### src/rtl/mmul_pkg.sv
// mmul_pkg: shared state encoding and width helpers for the matrix-vector multiplier front end
package mmul_pkg;

    typedef enum logic [2:0] {IDLE, READ, WAIT_DATA, PUSH, DONE} loader_state_t;

    function automatic int cnt_width(input int n);
        return (n > 1) ? $clog2(n) : 1;
    endfunction

endpackage

### src/rtl/mmul_word_unpacker.sv
// mmul_word_unpacker: holds one memory word and serves its elements LSB-first
module mmul_word_unpacker
    import mmul_pkg::*;
#(
    parameter int DATA_WIDTH = 8,
    parameter int N          = 8,
    parameter int N_WIDTH    = cnt_width(N)
) (
    input  logic                    i_clk,
    input  logic                    i_rst_n,
    input  logic                    i_clr,
    input  logic                    i_load,
    input  logic [DATA_WIDTH*N-1:0] i_word,
    input  logic                    i_advance,
    output logic [DATA_WIDTH-1:0]   o_elem,
    output logic                    o_last
);

    logic [DATA_WIDTH*N-1:0] word_buf;
    logic [N_WIDTH-1:0]      elem_idx;

    always_ff @(posedge i_clk or negedge i_rst_n) begin
        if (!i_rst_n) begin
            word_buf <= '0;
            elem_idx <= '0;
        end else if (i_clr) begin
            elem_idx <= '0;
        end else if (i_load) begin
            word_buf <= i_word;
            elem_idx <= '0;
        end else if (i_advance) begin
            elem_idx <= o_last ? '0 : elem_idx + N_WIDTH'(1);
        end
    end

    assign o_elem = word_buf[elem_idx*DATA_WIDTH +: DATA_WIDTH];
    assign o_last = elem_idx == N_WIDTH'(N - 1);

endmodule

### src/rtl/mmul_loader.sv
// mmul_loader: fetches matrix A rows and vector B over Avalon-MM and steers their elements into the FIFOs
module mmul_loader
    import mmul_pkg::*;
#(
    parameter int DATA_WIDTH = 8,
    parameter int N          = 8,
    parameter int M          = 8,
    parameter int ADDR_WIDTH = 32,
    parameter int N_WIDTH    = cnt_width(N),
    parameter int W_WIDTH    = cnt_width(M + 1)
) (
    input  logic                         i_clk,
    input  logic                         i_rst_n,
    input  logic                         i_start,
    input  logic                         i_clr,
    input  logic [ADDR_WIDTH-1:0]        i_base_addr,
    output logic                         o_busy,
    output logic                         o_done,
    output logic [ADDR_WIDTH-1:0]        o_mem_addr,
    output logic                         o_mem_read,
    input  logic [DATA_WIDTH*N-1:0]      i_mem_readdata,
    input  logic                         i_mem_readdatavalid,
    input  logic                         i_mem_waitrequest,
    output logic [M-1:0][DATA_WIDTH-1:0] o_a,
    output logic [M-1:0]                 o_a_valid,
    input  logic [M-1:0]                 i_a_full,
    output logic [DATA_WIDTH-1:0]        o_b,
    output logic                         o_b_valid,
    input  logic                         i_b_full
);

    loader_state_t           state;
    logic [ADDR_WIDTH-1:0]   base;
    logic [W_WIDTH-1:0]      word_idx;
    logic [M:0]              full_all;
    logic [M:0]              vld_all;
    logic                    push;
    logic                    load;
    logic                    last;
    logic [DATA_WIDTH-1:0]   elem;

    // word index M selects the B FIFO, so both full and valid are indexed as one M+1 vector
    assign full_all  = {i_b_full, i_a_full};
    assign push      = (state == PUSH) && !full_all[word_idx] && !i_clr;
    assign vld_all   = push ? (M + 1)'(1) << word_idx : '0;
    assign o_a_valid = vld_all[M-1:0];
    assign o_b_valid = vld_all[M];
    assign o_a       = {M{elem}};
    assign o_b       = elem;
    assign load      = (state == WAIT_DATA) && i_mem_readdatavalid && !i_clr;

    mmul_word_unpacker #(
        .DATA_WIDTH(DATA_WIDTH),
        .N         (N),
        .N_WIDTH   (N_WIDTH)
    ) u_unpacker (
        .i_clk    (i_clk),
        .i_rst_n  (i_rst_n),
        .i_clr    (i_clr),
        .i_load   (load),
        .i_word   (i_mem_readdata),
        .i_advance(push),
        .o_elem   (elem),
        .o_last   (last)
    );

    always_ff @(posedge i_clk or negedge i_rst_n) begin
        if (!i_rst_n) begin
            state      <= IDLE;
            base       <= '0;
            word_idx   <= '0;
            o_busy     <= 1'b0;
            o_done     <= 1'b0;
            o_mem_read <= 1'b0;
            o_mem_addr <= '0;
        end else begin
            o_done <= 1'b0;
            if (i_clr) begin
                state      <= IDLE;
                word_idx   <= '0;
                o_busy     <= 1'b0;
                o_mem_read <= 1'b0;
            end else begin
                case (state)
                    IDLE: if (i_start) begin
                        state      <= READ;
                        base       <= i_base_addr;
                        word_idx   <= '0;
                        o_busy     <= 1'b1;
                        o_mem_read <= 1'b1;
                        o_mem_addr <= i_base_addr;
                    end
                    READ: if (!i_mem_waitrequest) begin
                        state      <= WAIT_DATA;
                        o_mem_read <= 1'b0;
                    end
                    WAIT_DATA: if (i_mem_readdatavalid) state <= PUSH;
                    PUSH: if (push && last) begin
                        if (word_idx == W_WIDTH'(M)) begin
                            state  <= DONE;
                            o_busy <= 1'b0;
                            o_done <= 1'b1;
                        end else begin
                            state      <= READ;
                            word_idx   <= word_idx + W_WIDTH'(1);
                            o_mem_read <= 1'b1;
                            o_mem_addr <= base + ADDR_WIDTH'(word_idx) + ADDR_WIDTH'(1);
                        end
                    end
                    DONE:    state <= IDLE;
                    default: state <= IDLE;
                endcase
            end
        end
    end

endmodule
### config.mk
export PLATFORM = asap7
export DESIGN_NAME = mmul_loader
export DESIGN_NICKNAME = d
export VERILOG_FILES = /design/src/rtl/mmul_pkg.sv /design/src/rtl/mmul_word_unpacker.sv /design/src/rtl/mmul_loader.sv
export SDC_FILE = /design/constraint.sdc
export NUM_CORES = 1
export LEC_CHECK = 0
export ABC_AREA = 1
export BUFFER_PORTS_ARGS = -buffer_cell BUFx2_ASAP7_75t_R
export CELL_PAD_IN_SITES_DETAIL_PLACEMENT = 0
export CELL_PAD_IN_SITES_GLOBAL_PLACEMENT = 1
export CORE_MARGIN = 2.5
export CORE_UTILIZATION = 47
export CORNER = BC
export DETAILED_ROUTE_END_ITERATION = 8
export PLACE_DENSITY_LB_ADDON = 0.15
export REMOVE_ABC_BUFFERS = 1
export SETUP_SLACK_MARGIN = 40.0
export SYNTH_ARGS = -nofsm -noshare
export SYNTH_HDL_FRONTEND = slang
export SYNTH_SLANG_ARGS = --single-unit
export TNS_END_PERCENT = 20
### constraint.sdc
# times in ps, capacitances in fF
create_clock -name i_clk -period 650 [get_ports i_clk]
set_clock_uncertainty 10 [all_clocks]
set_input_delay 97.5 -clock i_clk [delete_from_list [all_inputs] [get_ports i_clk]]
set_output_delay 97.5 -clock i_clk [all_outputs]
set_load 0.5 [all_outputs]
=== After elaboration in Yosys (flattened, before gate mapping) ===
Cells that the tools add are included.
W data, S select, Z words.

* Flip-flop bits (word level): 141
* Input bits: 111
* Output and inout port bits: 116
* Word-level logic and storage cells: 87

* $add $sub $neg: 4
* $lt $le $gt $ge: 1
* Eq/ne operators: 14
* Shifts and indexed selects: 2
* Muxes and demuxes: 37
* Bitwise logic cells: 1
* Reductions and logical operators: 19

{| class="wikitable"
|+ Operators by type and width
! cell !! count
|-
| $mux W32 || 3
|-
| $pmux W32 S2 || 1
|-
| $shiftx A64 B7 Y8 || 1
|-
| $add A32 B1 Y32 const B || 1
|-
| $add A32 B4 Y32 || 1
|-
| $mux W3 || 10
|-
| $mux W4 || 4
|-
| $mux W1 || 13
|-
| $ne A3 B3 Y1 const B || 4
|-
| $pmux W3 S4 || 1
|-
| $reduce_and A4 Y1 || 3
|-
| $reduce_and A5 Y1 || 2
|-
| $mux W9 || 1
|-
| $shl A1 B4 Y9 const A || 1
|-
| $pmux W4 S2 || 1
|-
| $eq A3 B2 Y1 const B || 2
|-
| $ne A3 B2 Y1 const B || 2
|-
| $reduce_bool A3 Y1 || 2
|-
| $logic_and A1 B1 Y1 || 5
|-
| $lt A4 B5 Y1 const B || 1
|-
| $add A4 B1 Y4 const B || 1
|-
| $bmux W1 S4 || 1
|-
| $eq A4 B4 Y1 const B || 1
|-
| $ne A2 B2 Y1 const B || 2
|-
| 13 further kinds || 14
|}

=== Depth between registers and ports, before layout ===
* Depth in word-level cells: 9
* Mapped depth: 15
* Gate-level depth less buffers: 12

=== Modules after synthesis ===
From an unflattened synthesis, not the netlist that was laid out.

* Cell total of the unflattened synthesis: 1154
* Area total of the unflattened synthesis: 143.526 µm²

{| class="wikitable"
|+ Modules (own cells, without submodules)
! module !! times used !! cells each !! area each (µm²)
|-
| mmul_loader || 1 || 735 || 86.809
|-
| mmul_word_unpacker || 1 || 419 || 56.716
|}

=== Worst setup path before layout ===
No wires, ideal clock.

* Path kind: input -> output
* Start point: input i_clr
* End point: output o_a_valid[0]
* Arrival time: 226.6 ps
* Data required time: 542.5 ps
* Slack: 315.9 ps
* Stages: 7
* Path buffers: 1
* Cell sequence: INVx1 NAND2x1 NOR2x1 NAND2x1 NOR2x1 BUFx2 AND3x1

* Longest elaborated chain between the ends: 3

{| class="wikitable"
|+ RTL lines
! element !! line !! source
|-
| from (decl) || mmul_loader.sv:15 || <nowiki>input logic i_clr,</nowiki>
|-
| $logic_not A1 Y1 || mmul_loader.sv:44 || <nowiki>assign push = (state == PUSH) && !full_all[word_idx] && !i_clr;</nowiki>
|-
| $logic_and A1 B1 Y1 || mmul_loader.sv:44 ||
|-
| $mux W9 || mmul_loader.sv:45 || <nowiki>assign vld_all = push ? (M + 1)'(1) << word_idx : '0;</nowiki>
|-
| to (decl) || mmul_loader.sv:25 || <nowiki>output logic [M-1:0] o_a_valid,</nowiki>
|}

No other way between the ends.

==> impl_metrics.json <==
{
  "status": "finished with violations",
  "violations": "slew limit",
  "path_class": "flip-flop to output port",
  "dieArea_um2": 478.6,
  "rows": 61,
  "ioPinCount": 227,
  "clkTransAtPathRegs_ps": 12,
  "core_area_um2": 276.6,
  "viasPerCell": 6.831,
  "critPathTopFamily": "buffers and inverters",
  "slowest_delay_ps": 84,
  "setup-tns-final_ps": 0,
  "fp.dieW_um": 21.88,
  "post_cts_resize_count": 0,
  "cts_buffers": 17,
  "io_buffers": 226,
  "grt_usage": 0.08591,
  "dpl.cell_count": 1416,
  "syn_to_final_growth_pct": 17.55,
  "avgSynthCellArea_um2": 0.1289,
  "post-place-ws_ps": 199.8,
  "tightest_slew_ps": 374.6,
  "yosysWarnings": 1,
  "slew_violations": 87,
  "ys_ff_latch": 141,
  "clkSinkCount": 141,
  "m2_length_um": 1324,
  "multi_input_area_um2": 65.55,
  "grt_pass1_vias": 9018,
  "rsz0062_at_grt": "false",
  "diodes": 0,
  "fp.dieH_um": 21.88,
  "worst_slack_ps": 132.6,
  "routed_wl_um": 3472,
  "wl_m3_um": 1353,
  "synth_top_area_share": 0.3992,
  "cts_setup_buffers": 0,
  "grt_pass1_wl_um": 5155,
  "final_cells": 1448,
  "synth_largest_area_cell": "DFFASRHQNx1",
  "hpwl_um": 2663,
  "regArea_um2": 53.45,
  "wl_m4_um": 437,
  "final_nets": 1425,
  "drc": 0,
  "hold_class": "flip-flop to flip-flop",
  "synth_cells": 1039,
  "num_vias": 9892,
  "yosysSeqAreaShare": 0.3992,
  "fill_cells": 1587,
  "syn-cell-area_um2": 133.9,
  "gp_congestion": 0.5605,
  "ant_nets": 0,
  "worst_skew_pair.late_latency_ps": 64,
  "drive_gt1_frac": 0.2617,
  "gr-total-overflow": 0,
  "max_cap_viol_count": 0,
  "cp_num_buf_inv": 3,
  "cts_buffer_depth": 2,
  "cp.arrival_ps": 410,
  "fmax_mhz": 1933,
  "cts_root_buf": "BUFx4",
  "setup_violations": 0,
  "cts_tree": "done",
  "worstPathCellList": "INVx1 > NOR2x1 > INVx1 > OA221x2 > NOR2x1 > AO21x1 > BUFx2",
  "grt_max_degree": 129,
  "power.leakage_nw": 74.37,
  "finalCritPeriodShare": 0.7959,
  "cpMaxStageDelayCell": "DFFASRHQNx1",
  "first_pass_iters": 4,
  "power.density_mw_per_mm2": 12020,
  "htree_levels": 4,
  "ys_types": 35,
  "period_minus_slack_ps": 517.4,
  "netlist_top_cells_area": "DFFASRHQNx1 40%, NOR2x1 8.8%, AO21x1 8.6%",
  "end_kind": "output port",
  "start_kind": "flip-flop",
  "hold_buffers": 0,
  "finalHoldViolCount": 0,
  "initial_core_util": 0.4841,
  "crit_required_ps": 543,
  "ff2ff_setup_slack_ps": 247,
  "drt_iter0_markers": 186,
  "ir_drop_mv": 3.860,
  "slew_headroom": -0.1706,
  "routedWlPerCell_um": 2.398,
  "worstPathMaxFanout": 18
}
power breakdown:
group	switching (W)	internal (W)	total [W]
registers	0.000143	0.000543	0.000686
logic	0.000437	0.000438	0.000875
clock network	0.000152	0.000180	0.000331
area by class of cell:
class                   instances  area share
multi-input cells             645      0.4164
clock inverters                13     0.01056
flip-flops and latches        141      0.3396
clock buffers                  19     0.02436
tie cells                     141     0.03918
well taps                     122     0.02260
inverters                     136     0.03900
repair buffers                231      0.1083
cells in the final DEF, fill, tap and decap left out, drive strengths merged, types with 2 or more instances in the layout:
| master | n |
|---|---|
| AND2 | 12 |
| AND3 | 30 |
| AO21 | 132 |
| AO221 | 5 |
| AOI21 | 33 |
| AOI22 | 9 |
| AOI221 | 4 |
| BUF | 250 |
| CKINVDC | 2 |
| DFFASRHQN | 141 |
| INV | 147 |
| NAND2 | 117 |
| NAND3 | 32 |
| NOR2 | 138 |
| NOR3 | 3 |
| OA21 | 40 |
| OA221 | 2 |
| OAI21 | 53 |
| OAI22 | 2 |
| OR4 | 16 |
| TIEHI | 141 |
| XNOR2 | 3 |
| XOR2 | 9 |
synth_stat cells, drive strengths merged:
library cell,n
TIEHI,1
AOI22,9
OAI21,53
AND3,30
OR4,16
AND2,12
OA21,40
OA211,1
XOR2,9
OAI22,2
OA221,2
NOR3,3
AO221,5
INV,136
AOI21,33
AO21,132
DFFASRHQN,141
NAND3,32
OR2,1
NOR2,138
OR5,1
NAND2,117
AOI221,4
FA,1
XNOR2,3
BUF,116
AO32,1
through the flow:
step	utilization	hold slack [ps]	cell area, um^2	power, W
2_1_floorplan	-	33.31	131.2	0.001314
3_3_place_gp	0.5492	34.34	151.9	0.001565
3_5_place_dp	0.5492	34.20	151.9	0.001569
4_1_cts	0.5691	33.50	157.4	0.001902
5_1_grt	0.5691	32.42	157.4	0.001967
6_report	0.5691	34.29	157.4	0.001893
cells by family after synthesis:
logic type | count (synthesis) | synth area share
other | 1 | 0.0003267
AOI/OAI and AO/OA | 282 | 0.2204
buffers and inverters | 252 | 0.1119
DFF | 141 | 0.3992
xor gates and xnor gates | 12 | 0.01437
adders and majority gates | 1 | 0.001524
and+or+nand+nor | 350 | 0.2523
tightest hold or removal path, stage by stage, from the launching register on:
cell,delay [ps]
DFFASRHQNx1,38
INVx1,8
OAI21x1,6
NAND2x1,5
flip-flops by register name, indices dropped and copies added, names as in the netlist:
register,cells
u_unpacker.word_buf,64
u_unpacker.elem_idx,3
base,32
state,3
o_mem_addr,32
word_idx,4
o_done,1
o_busy,1
o_mem_read,1
worst paths after layout:
check                                                    from                            endpoint  cells after the start
max in group asynchronous                             i_rst_n  u_unpacker.word_buf[6]$_DFFE_PN0P_                      2
max reg2reg                              state[0]$_DFFE_PN0P_           o_mem_addr[0]$_DFFE_PN0P_                      9
min                                    o_mem_read$_DFFE_PN0P_              o_mem_read$_DFFE_PN0P_                      3
max                        u_unpacker.elem_idx[1]$_DFFE_PN0P_                             o_a[31]                      7
min reg2reg                            o_mem_read$_DFFE_PN0P_              o_mem_read$_DFFE_PN0P_                      3
min in group asynchronous                             i_rst_n           o_mem_addr[4]$_DFFE_PN0P_                      1
per-layer routing:
metal | vias up | global-route usage | part of all wire
M7 | - | 0 | 0
M4 | 178 | 0.04780 | 0.13
M3 | 601 | 0.1380 | 0.39
M5 | 0 | 0.05409 | 0.10
M6 | 0 | 0 | 0
M2 | 5415 | 0.1908 | 0.38
M1 | 3698 | - | -
No activity file was read; power rests on OpenSTA's default activity.
